--- config.mk ---
export PLATFORM = asap7
export DESIGN_NAME = tt_um_example
export DESIGN_NICKNAME = d
export VERILOG_FILES = /design/src/rtl/tt_example_pkg.sv /design/src/rtl/tt_example_edge_det.sv /design/src/rtl/tt_um_example.sv
export SDC_FILE = /design/constraint.sdc
export NUM_CORES = 1
export LEC_CHECK = 0
export ABC_AREA = 1
export ABC_CLOCK_PERIOD_IN_PS = 315
export BUFFER_PORTS_ARGS = -buffer_cell BUFx2_ASAP7_75t_R
export CAP_MARGIN = 5
export CORE_MARGIN = 1
export CORE_UTILIZATION = 39
export CORNER = WC
export DETAILED_ROUTE_END_ITERATION = 12
export GPL_TIMING_DRIVEN = 0
export PLACE_DENSITY = 0.78
export SKIP_LAST_GASP = 1
export SLEW_MARGIN = 20
export SYNTH_ARGS = -nofsm -noshare
export SYNTH_HDL_FRONTEND = slang
export SYNTH_HIERARCHICAL = 1
export SYNTH_MINIMUM_KEEP_SIZE = 0
export SYNTH_SLANG_ARGS = --single-unit
--- constraint.sdc ---
# times in ps, capacitances in fF
create_clock -name clk -period 315 [get_ports clk]
set_input_delay 63 -clock clk [delete_from_list [all_inputs] [get_ports clk]]
set_output_delay 63 -clock clk [all_outputs]
set_load 1 [all_outputs]
--- src/rtl/tt_example_pkg.sv ---
// Shared constants for the tt_um_example input conditioner: uo_out bit map and counter width.
package tt_example_pkg;

    localparam int unsigned Q_BIT    = 0;
    localparam int unsigned RISE_BIT = 1;
    localparam int unsigned FALL_BIT = 2;
    localparam int unsigned TOG_BIT  = 3;
    localparam int unsigned CNT_LSB  = 4;
    localparam int unsigned CNT_W    = 4;

endpackage : tt_example_pkg

--- src/rtl/tt_example_edge_det.sv ---
// Registers the monitored input and flags its rising/falling edges.
// Optional SYNC_STAGE_EN adds a 2-flop synchroniser ahead of the q register.
module tt_example_edge_det (
    input  logic clk,
    input  logic rst_n,
    input  logic ena,
    input  logic s,
    output logic q,
    output logic rise_c,
    output logic fall_c
);

    logic q_q, q_d;
    logic prev_q, prev_d;
    logic s_eff;

`ifdef SYNC_STAGE_EN
    logic [1:0] sync_q, sync_d;

    // Two-stage synchroniser; stalls together with the rest of the state.
    always_comb begin
        sync_d = sync_q;
        if (ena) begin
            sync_d = {sync_q[0], s};
        end
    end

    always_ff @(posedge clk) begin
        if (rst_n) begin
            sync_q <= 2'b00;
        end else begin
            sync_q <= sync_d;
        end
    end

    assign s_eff = sync_q[1];
`else
    assign s_eff = s;
`endif

    always_comb begin
        q_d    = q_q;
        prev_d = prev_q;
        if (ena) begin
            q_d    = s_eff;
            prev_d = q_q;
        end
    end

    // rst_n is the harness name; reset is active-high and synchronous.
    always_ff @(posedge clk) begin
        if (rst_n) begin
            q_q    <= 1'b0;
            prev_q <= 1'b0;
        end else begin
            q_q    <= q_d;
            prev_q <= prev_d;
        end
    end

    assign q      = q_q;
    assign rise_c = q_q & ~prev_q;
    assign fall_c = ~q_q & prev_q;

endmodule : tt_example_edge_det

--- src/rtl/tt_um_example.sv ---
// TinyTapeout slot: single-bit conditioner with edge pulses, toggle flag and rising-edge counter.
// Define SYNC_STAGE_EN to insert a 2-flop input synchroniser (2 extra edges of latency).
module tt_um_example #(
    parameter int unsigned IN_BIT = 0,
    parameter int unsigned CNT_W  = 4
) (
    input  logic       clk,
    input  logic       rst_n,
    input  logic       ena,
    input  logic [7:0] ui_in,
    output logic [7:0] uo_out,
    input  logic [7:0] uio_in,
    output logic [7:0] uio_out,
    output logic [7:0] uio_oe
);

    import tt_example_pkg::*;

    logic             q;
    logic             rise_c;
    logic             fall_c;
    logic             tog_q, tog_d;
    logic [CNT_W-1:0] cnt_q, cnt_d;
    logic             unused_inputs;

    tt_example_edge_det u_edge_det (
        .clk    (clk),
        .rst_n  (rst_n),
        .ena    (ena),
        .s      (ui_in[IN_BIT]),
        .q      (q),
        .rise_c (rise_c),
        .fall_c (fall_c)
    );

    // Toggle and count once per registered rising edge; counter wraps silently.
    always_comb begin
        tog_d = tog_q;
        cnt_d = cnt_q;
        if (ena && rise_c) begin
            tog_d = ~tog_q;
            cnt_d = cnt_q + CNT_W'(1);
        end
    end

    always_ff @(posedge clk) begin
        if (rst_n) begin
            tog_q <= 1'b0;
            cnt_q <= '0;
        end else begin
            tog_q <= tog_d;
            cnt_q <= cnt_d;
        end
    end

    always_comb begin
        uo_out                     = '0;
        uo_out[Q_BIT]              = q;
        uo_out[RISE_BIT]           = rise_c;
        uo_out[FALL_BIT]           = fall_c;
        uo_out[TOG_BIT]            = tog_q;
        uo_out[CNT_LSB +: CNT_W]   = cnt_q;
    end

    assign uio_out = 8'h00;
    assign uio_oe  = 8'h00;

    assign unused_inputs = ^{uio_in, ui_in};

endmodule : tt_um_example

## After elaboration in Yosys (flattened, before gate mapping)

Index checks and enable logic that the tools add are counted.

| storage, ports and cells | value |
|---|---|
| logic and storage cells | 11 |
| register bits | 7 |
| input bits | 19 |

| operators by class | value |
|---|---|
| add/sub/neg operators | 1 |
| bitwise operators | 5 |
| reductions and logical operators | 1 |

Operator list:

| operator | count |
|---|---|
| adder 4 x 1 -> 4 bit, second input constant | 1 |
| inverter 1 bit | 3 |
| AND 1 bit | 2 |
| logical AND 1 bit | 1 |

## Logic depth before layout (Yosys ltp)

Gate-level depths: netlist of run 1.

| depth | value |
|---|---|
| depth in word-level cells | 3 |
| mapped depth | 6 |
| depth with buffers taken out | 6 |

## Modules after synthesis

The synthesis of run 1 kept the hierarchy.

Modules (own cells, without submodules):

| module | times used | area each (µm²) | seq. area each (µm²) | cells each |
|---|---|---|---|---|
| tt_um_example | 1 | 5.118 | 1.458 | 49 |
| tt_example_edge_det | 1 | 1.720 | 0.583 | 14 |

## Worst setup path before layout of run 1

OpenSTA, ideal clock, no wires.

| path | value |
|---|---|
| path type | register -> register |
| from | register u_edge_det.q_q (netlist: u_edge_det/q) |
| to | register cnt_q[2] |
| library setup time | 29.2 ps |
| cell stages (with the launch flop) | 5 |
| data required time | 285.8 ps |
| arrival time | 259.8 ps |
| setup slack | 26.0 ps |
| path buffers | 0 |
| cells stage by stage | DFFHQNx1 > NOR2x1 > AND2x4 > NAND3x1 > AND3x2 |

| between the ends | value |
|---|---|
| word-level cells in the longest chain between the ends | 2 |

RTL lines:

| element | RTL line | text |
|---|---|---|
| from (decl) | tt_example_edge_det.sv:13 | `logic q_q, q_d;` |
| from (signal assigned) | tt_example_edge_det.sv:56 | `q_q <= q_d;` |
| AND 1 bit | tt_example_edge_det.sv:62 | `assign rise_c = q_q & ~prev_q;` |
| named net rise_c | tt_um_example.sv:20 | `logic rise_c;` |
| logical AND 1 bit | tt_um_example.sv:40 | `if (ena && rise_c) begin` |
| to (signal assigned) | tt_um_example.sv:52 | `cnt_q <= cnt_d;` |
| to (decl) | tt_um_example.sv:23 | `logic [CNT_W-1:0] cnt_q, cnt_d;` |

The timed path passes the listed nets, and every way through them passes these cells.
A chain may end at the register's enable or synchronous reset.

## Final worst setup path of run 1

Same ends and word-level chain as after synthesis.

==> flow_metrics.py, run 1 <==
metrics = {
    "run_status": {
        "outcome": "completed",
    },
    "floorplanning": {
        "start_util_pct": 40.6,
        "num_io_pins": 43,
        "fp-row-count": 15,
        "dieArea_um2": 38.3,
        "core_um2": 16.8,
        "die_w_um": 6.19,
        "die_h_um": 6.19,
    },
    "yosys": {
        "ys_seq_area_share_pct": 29.9,
        "avgSynthCellArea_um2": 0.109,
        "yosys-top-cells-area": "DFFHQNx1 30%, BUFx2 21%, NAND2x1 7.7%",
        "synthArstFlopShare_pct": 0,
        "syn_area_um2": 6.84,
        "yosys_warnings": 33,
        "syn_inst": 63,
        "ys_ff_latch": 7,
        "synth_top_area_share_pct": 29.9,
        "synth_common_cells": "20 x BUFx2, 7 x DFFHQNx1, 6 x NAND2x1",
        "synth.distinct_cells": 19,
        "synthFlopType": "DFFHQNx1",
        "synth_most_common_cell": "BUFx2",
        "yosysTopAreaCell": "DFFHQNx1",
    },
    "clock_network": {
        "cts_buffers": 3,
        "numClockSinks": 7,
        "clkLatencyLatePin_ps": 54,
        "clockRootBuffer": "BUFx2",
        "clk_pin_slew_ps": 23,
        "cts_hold_buf": 0,
        "h-tree-depth": 1,
        "cts.path.max_buffers": 2,
        "cts_tree": "built",
    },
    "power_and_ir_drop": {
        "power_switching_uw": 13.8,
        "seq_power_share_pct": 42.8,
        "ir_drop_mv": 1.68,
        "pwr-share-clk_pct": 33.8,
        "powerDensity_nw_per_um2": 5060,
        "leakagePower_uw": 0.150,
        "power_uw": 51.6,
        "switching_share_pct": 26.7,
        "internal_power_uw": 37.6,
        "combPwrFrac_pct": 23.4,
    },
    "sta": {
        "tns_ps": 0,
        "rsz0062_at_grt": "true",
        "min_period_ps": 312,
        "slew_viol_final": 0,
        "relSlewSlack_pct": 77.8,
        "min_period_over_period_pct": 98.9,
        "worst_pin_slew_ps": 70.9,
        "max_freq_mhz": 3210,
        "holdWs_ps": 24.3,
        "fin_skew_ps": 3.20,
        "finalSetupViolations": 0,
        "finalHoldViolations": 0,
    },
    "layout": {
        "regArea_um2": 2.04,
        "final_cell_area_um2": 10.2,
        "fin_nets": 116,
        "drive_gt1_share_pct": 59.4,
        "final_util_pct": 60.5,
        "synthToLayoutAreaGrowth_pct": 49.0,
        "antennaDiodeCount": 0,
        "multiInputGateArea_um2": 3.03,
        "nFillCells": 98,
    },
    "global_routing": {
        "grt_overflow": 0,
        "grt_first_pass_wirelength_um": 174,
        "grtUsageTotal_pct": 3.94,
        "grt_pass1_vias": 487,
        "grt_max_degree": 8,
    },
    "run": {
        "cap_viol_max_count": 0,
    },
    "worst_setup_path": {
        "cp_top_family": "simple AND/OR/NAND/NOR gates",
        "cp-end-kind": "flop",
        "critPathKind": "reg -> reg",
        "cp_common_cell": "BUFx3",
        "arrival_ps": 347,
        "crit_slowest_cell": "DFFHQNx1",
        "path_max_fanout": 4,
        "crit_chain": "BUFx3, NOR2x2, BUFx3, AND2x4, NAND2x2, NAND2x1, AND3x2",
        "reg2reg_slack_ps": 3,
        "cp-start-kind": "flop",
        "critPathBufInv": 2,
        "required_ps": 350,
        "max_stage_delay_ps": 89,
    },
    "routing": {
        "vias": 480,
        "route.detailed.drc": 0,
        "wl_per_cell_um": 0.897,
        "drt-pass1-iter-count": 1,
        "drt_iter0_markers": 0,
        "ant_nets": 0,
        "routed_wl_um": 113,
        "viasPerCell": 3.81,
    },
    "placement": {
        "hpwl_um": 89.9,
        "io_buffers": 11,
        "placed_area_um2": 9.17,
        "gp_congestion": 0.483,
    },
    "worst_hold_path": {
        "hold_class": "in -> reg",
    },
}
[path summary, 6_finish.rpt]
check | depth (start not counted) | end | from
worst min register to register | 2 | cnt_q[2]$_SDFFE_PP0P_ | cnt_q[2]$_SDFFE_PP0P_
worst min-delay path | 2 | u_edge_det/q$_SDFFE_PP0P_ | rst_n
worst max-delay path | 7 | cnt_q[2]$_SDFFE_PP0P_ | u_edge_det/q$_SDFFE_PP0P_
worst max register to register | 7 | cnt_q[2]$_SDFFE_PP0P_ | u_edge_det/q$_SDFFE_PP0P_
[power by group through the flow]
stage                     combinational [uW]  clock, uW  sequential, uW
final                                   12.1       17.4            22.1
after global routing                    12.8       18.5            22.1
after CTS                               11.1       17.8            22.0
after detailed placement                10.2          0            22.8
after global placement                  10.1          0            22.8
after floorplan                         8.13          0            22.8
[state kept, by name (all words and copies together) (netlist names)]
signal,flops
tog_q,1
u_edge_det/prev_q,1
u_edge_det/q,1
cnt_q,4
[cell families (layout without fill, tap and decap cells)]
group	count (synthesis)	after routing	synth area share, %
and+or+nand+nor	20	20	32.2
DFF	7	7	29.9
AOI/OAI and AO/OA	5	5	7.68
other	1	16	0.640
buffers and inverters	30	48	29.6
[cell usage in the layout, fill, tap and decap left out, types with 3 or more instances in the layout]
cell | netlist | final
BUFx2 | 20 | 33
TIELOx1 | 1 | 16
DFFHQNx1 | 7 | 7
INVx1 | 5 | 4
INVx2 | 3 | 4
NOR2x2 | 3 | 4
NAND2x1 | 6 | 4
NAND2x2 | 1 | 3
BUFx3 | 0 | 3
[worst reg2reg max path, stage delays in order, from the launching register on]
cell and delay (ps):
DFFHQNx1 89, BUFx3 40, NOR2x2 17, BUFx3 29
AND2x4 40, NAND2x2 19, NAND2x1 17, AND3x2 42
[layer usage]
metal  vias up  track usage, %  wire, um
M7           -               0         0
M4          15            4.22        22
M5           0            3.48        11
M2         215            5.27        31
M6           0               0         0
M3          33            6.96        48
M1         217               -         -
[area by class of cell]
cell class,count,share of cell area (%)
plain buffers,19,13.7
clock buffers,4,2.86
flip-flops and latches,7,20.0
inverters,10,5.72
multi-input cells,25,29.8
well taps,30,8.58
repair buffers,15,12.4
tie cells,16,6.87
[stage by stage]
step           instances  setup slack (ps)
2_1_floorplan         78              26.0
3_3_place_gp         119              17.9
3_5_place_dp         119              14.3
4_1_cts              126             -4.18
5_1_grt              126             -7.83
6_report             126              3.43
[timing repair]
item,CTS,global route
pin swaps,0,0
resized for setup,0,10
setup buffers,4,0
endpoints found under the setup margin,2,4
Note: power is estimated with default switching activity, not from simulation.
==> run 2: changes to the inputs <==
- CORE_ASPECT_RATIO: default -> 1.1
- CORE_UTILIZATION: 39 -> 30
- PLACE_DENSITY: 0.78 -> default
==> run 2 against run 1 <==
Effect of this change: maximum frequency up 2.2%; worst hold slack got worse by 0.93 ps; clock power about the same; die area up 20%; design area fell by 1.1%; sequential share of layout area rose by 0.23 points; core utilization fell by 14 points; register-to-register slack better by 7 ps; via count is 0.42% lower; sequential cell count unchanged; critical path type is now reg -> out; largest power group unchanged; highest routed layer unchanged.
==> flow_metrics.py, run 2 (synthesized netlist as in run 1, its figures left out) <==
metrics = {
    "layout": {
        "nFillCells": 147,
        "largest_register_ffs": 4,
        "fin_nets": 116,
        "synthToLayoutAreaGrowth_pct": 47.3,
        "antennaDiodeCount": 0,
        "top_register": "cnt_q",
        "final_common_cell": "BUFx2",
        "final_cell_area_um2": 10.1,
        "drive_gt1_share_pct": 55.2,
        "layout_common_cells": "32 x BUFx2, 16 x TIELOx1, 7 x DFFHQNx1",
    },
    "routing": {
        "viasPerCell": 3.62,
        "wl_per_cell_um": 0.826,
        "route.detailed.drc": 0,
        "ant_nets": 0,
        "drt-pass1-iter-count": 2,
        "routed_wl_um": 109,
        "drt_iter0_markers": 7,
        "vias": 478,
    },
    "power_and_ir_drop": {
        "power_uw": 51.4,
        "leakagePower_uw": 0.148,
        "ir_drop_mv": 1.71,
        "powerDensity_nw_per_um2": 5100,
    },
    "clock_network": {
        "h-tree-depth": 1,
        "cts_tree": "built",
        "cts_buffers": 3,
        "clkLatencyLatePin_ps": 55,
        "clockRootBuffer": "BUFx2",
        "cts.path.max_buffers": 2,
        "numClockSinks": 7,
        "clk_pin_slew_ps": 23,
        "cts_hold_buf": 0,
    },
    "sta": {
        "rsz0062_at_grt": "true",
        "relSlewSlack_pct": 78.0,
        "max_freq_mhz": 3280,
        "fin_skew_ps": 2.99,
        "finalHoldViolations": 0,
        "slew_viol_final": 0,
        "min_period_over_period_pct": 96.8,
        "min_period_ps": 305,
        "worst_pin_slew_ps": 70.4,
        "finalSetupViolations": 0,
    },
    "floorplanning": {
        "core_um2": 21.8,
        "start_util_pct": 31.4,
        "num_io_pins": 43,
        "die_w_um": 6.55,
        "dieArea_um2": 45.9,
        "fp-row-count": 18,
        "die_h_um": 7.01,
    },
    "global_routing": {
        "grt_overflow": 0,
        "grt_max_degree": 8,
        "grt_first_pass_wirelength_um": 181,
        "grt_pass1_vias": 478,
        "grtUsageTotal_pct": 3.30,
    },
    "run_status": {
        "outcome": "completed",
    },
    "worst_setup_path": {
        "crit_chain": "BUFx6f, INVx5, NOR2x1, BUFx3",
        "critPathKind": "reg -> out",
        "path_max_fanout": 3,
        "cp-start-kind": "flop",
        "cp-end-kind": "output pin",
        "arrival_ps": 242,
        "max_stage_delay_ps": 96,
        "crit_slowest_cell": "DFFHQNx1",
        "required_ps": 252,
        "critPathBufInv": 3,
        "cp_top_family": "flip-flops",
    },
    "placement": {
        "io_buffers": 11,
        "hpwl_um": 90.8,
        "placed_area_um2": 9.35,
        "gp_congestion": 0.471,
    },
    "worst_hold_path": {
        "hold_class": "in -> reg",
    },
    "run": {
        "cap_viol_max_count": 0,
    },
}
-- run 2: layout make-up --
| type | count | area (um^2) | area share (%) |
|---|---|---|---|
| tap | 36 | 1.05 | 10.4 |
| clock buffer | 4 | 0.292 | 2.89 |
| buffer | 18 | 1.33 | 13.2 |
| tie | 16 | 0.700 | 6.95 |
| inverter | 10 | 0.583 | 5.79 |
| sequential | 7 | 2.04 | 20.3 |
| multi-input combinational | 25 | 2.73 | 27.1 |
| timing repair buffer | 16 | 1.36 | 13.5 |
-- run 2: worst reg2reg max path, stage by stage (launching register included) --
cell and delay [ps]:
DFFHQNx1 87, INVx2 21, NOR2x1 21, BUFx2 40
AND2x4 35, NAND3x1 33, AND3x2 49
-- run 2: power breakdown --
part / total [uW] / internal (uW) / switching, uW / leakage (uW)
clock network: 17.6 / 9.93 / 7.65 / 0.00377
logic: 11.7 / 6.16 / 5.44 / 0.126
registers: 22.1 / 21.5 / 0.544 / 0.0182
total: 51.4 / 37.6 / 13.6 / 0.148
-- run 2: worst paths after layout --
check | from | endpoint | slack (ps) | cells past startpoint
setup / recovery | u_edge_det/q$_SDFFE_PP0P_ | uo_out[2] | 10 | 4
hold / removal | rst_n | u_edge_det/q$_SDFFE_PP0P_ | 23 | 2
setup reg to reg | u_edge_det/prev_q$_SDFFE_PP0P_ | cnt_q[2]$_SDFFE_PP0P_ | 10 | 6
hold reg to reg | cnt_q[2]$_SDFFE_PP0P_ | cnt_q[2]$_SDFFE_PP0P_ | 105 | 2
-- run 2: metal layers --
layer  GRT usage [%]  vias up  wire [um]
M7                 0        -          0
M6                 0        0          0
M5              1.94        0          9
M4              3.71       14         19
M3              5.62       39         47
M2              5.31      208         33
M1                 -      217          -
-- run 2: repair_timing --
item	CTS	global route
setup endpoints to repair	2	4
resized for setup	5	1
setup buffers	3	2
pin swaps	2	1
-- run 2: stage by stage --
| step | hold slack [ps] | setup TNS, ps | cells | util, % | setup WS (ps) |
|---|---|---|---|---|---|
| floorplan | 54.3 | 0 | 78 | - | 26.0 |
| global placement | 84.7 | 0 | 125 | 42.9 | 14.4 |
| detailed placement | 85.4 | 0 | 125 | 42.9 | 14.6 |
| CTS | 22.7 | -4.33 | 131 | 45.5 | -2.66 |
| global route | 22.6 | -0.525 | 132 | 46.3 | -0.525 |
| finish | 23.4 | 0 | 132 | 46.3 | 10.1 |
==> run 3: changes to the inputs <==
==> constraint.sdc (replaced) <==
# times in ps, capacitances in fF
create_clock -name clk -period 315 [get_ports clk]
set_input_delay 31.5 -clock clk [delete_from_list [all_inputs] [get_ports clk]]
set_output_delay 31.5 -clock clk [all_outputs]
set_load 1 [all_outputs]
==> run 3 against run 2 <==
Effect of this change: critical path depth down 1; sequential share of layout area up 0.57 points; register-to-register slack improved by 8 ps; highest routed layer unchanged.
==> flow_metrics.py, run 3 (synthesized netlist as in run 1, its figures left out) <==
metrics = {
    "run_status": {
        "outcome": "completed",
    },
    "floorplanning": {
        "fp-row-count": 18,
        "core_um2": 21.8,
        "die_h_um": 7.01,
        "start_util_pct": 31.4,
        "dieArea_um2": 45.9,
        "die_w_um": 6.55,
        "num_io_pins": 43,
    },
    "sta": {
        "worst_pin_slew_ps": 79.1,
        "slew_viol_final": 0,
        "fin_skew_ps": 2.49,
        "min_period_over_period_pct": 97.6,
        "max_freq_mhz": 3250,
        "finalSetupViolations": 0,
        "min_period_ps": 307,
        "tns_ps": 0,
        "relSlewSlack_pct": 75.3,
        "finalHoldViolations": 0,
    },
    "layout": {
        "top_register": "cnt_q",
        "nFillCells": 146,
        "drive_gt1_share_pct": 54.7,
        "final_common_cell": "BUFx2",
        "antennaDiodeCount": 0,
        "layout_common_cells": "37 x BUFx2, 16 x TIELOx1, 7 x DFFHQNx1",
        "largest_register_ffs": 4,
        "synthToLayoutAreaGrowth_pct": 43.3,
        "fin_nets": 115,
    },
    "worst_setup_path": {
        "arrival_ps": 276,
        "cp_common_cell": "BUFx2",
        "cp-start-kind": "flop",
        "path_max_fanout": 4,
        "critPathBufInv": 2,
        "required_ps": 284,
        "critPathKind": "reg -> out",
        "cp_top_family": "flip-flops",
        "max_stage_delay_ps": 105,
        "cp-end-kind": "output pin",
        "crit_chain": "NOR2x1, BUFx2, BUFx2",
        "crit_slowest_cell": "DFFHQNx1",
    },
    "global_routing": {
        "grt_overflow": 0,
        "grtUsageTotal_pct": 3.12,
        "grt_max_degree": 8,
        "grt_pass1_vias": 466,
        "grt_first_pass_wirelength_um": 171,
    },
    "clock_network": {
        "clk_pin_slew_ps": 23,
        "numClockSinks": 7,
        "clkLatencyLatePin_ps": 55,
        "h-tree-depth": 1,
        "clockRootBuffer": "BUFx2",
        "cts.path.max_buffers": 2,
        "cts_buffers": 3,
        "cts_tree": "built",
    },
    "routing": {
        "routed_wl_um": 106,
        "drt_iter0_markers": 7,
        "viasPerCell": 3.51,
        "wl_per_cell_um": 0.809,
        "route.detailed.drc": 0,
        "drt-pass1-iter-count": 2,
        "ant_nets": 0,
        "vias": 460,
    },
    "worst_hold_path": {
        "hold_class": "in -> reg",
    },
    "placement": {
        "io_buffers": 11,
        "gp_congestion": 0.471,
        "hpwl_um": 90.8,
    },
    "power_and_ir_drop": {
        "ir_drop_mv": 1.66,
        "powerDensity_nw_per_um2": 5150,
        "power_uw": 50.5,
        "leakagePower_uw": 0.138,
    },
    "run": {
        "cap_viol_max_count": 0,
    },
}
run 3: tightest hold or removal path: cells and delay by family:
kind / cells / cell delay (ps)
AO/OA/AOI/OAI: 1 / 14
AND/OR/NAND/NOR: 1 / 15
buffers and inverters: 1 / 23
run 3: final timing paths:
kind | from | cells past startpoint | slack (ps) | endpoint
setup reg to reg | u_edge_det/q$_SDFFE_PP0P_ | 4 | 18 | cnt_q[2]$_SDFFE_PP0P_
hold reg to reg | cnt_q[2]$_SDFFE_PP0P_ | 2 | 106 | cnt_q[2]$_SDFFE_PP0P_
setup / recovery | u_edge_det/q$_SDFFE_PP0P_ | 3 | 8 | uo_out[1]
hold / removal | ui_in[0] | 3 | 8 | u_edge_det/q$_SDFFE_PP0P_
run 3: repair_timing:
item | 4_1_cts | 5_1_grt
endpoints found under the setup margin | 0 | 1
setup buffers | 0 | 1
hold buffers | 1 | 0
resized for setup | 0 | 1
hold endpoints to repair | 1 | 0
run 3: stage by stage:
| stage | instance area [um^2] | util [%] | hold slack (ps) | cells | worst slack (ps) |
|---|---|---|---|---|---|
| 2_1_floorplan | 7.49 | - | 22.8 | 78 | 26.0 |
| 3_3_place_gp | 9.35 | 42.9 | 53.2 | 125 | 14.4 |
| 3_5_place_dp | 9.35 | 42.9 | 53.9 | 125 | 14.6 |
| 4_1_cts | 9.71 | 44.6 | 7.00 | 130 | 2.93 |
| 5_1_grt | 9.80 | 45.0 | 6.42 | 131 | -0.113 |
| 6_report | 9.80 | 45.0 | 8.14 | 131 | 7.71 |
run 3: area by class of cell:
cell class	instances	area [um^2]	area share [%]
tie cells	16	0.700	7.14
well taps	36	1.05	10.7
flip-flops and latches	7	2.04	20.8
multi-input cells	25	2.73	27.8
repair buffers	13	0.948	9.67
plain buffers	20	1.46	14.9
inverters	10	0.583	5.95
clock buffers	4	0.292	2.98
run 3: routing by layer:
metal,vias up,share of wire [%],global-route usage [%],wire length (um)
M1,215,-,-,-
M2,196,30,4.98,32
M3,35,43,5.14,46
M4,14,17,3.71,18
M5,0,8.5,1.94,9
M6,0,0,0,0
M7,-,0,0,0
run 3: where the power goes:
part	switching [uW]	leakage (uW)	total [uW]	internal, uW
sequential	0.667	0.0182	22.2	21.5
clock	7.74	0.00377	17.7	9.93
combinational	5.14	0.116	10.6	5.37
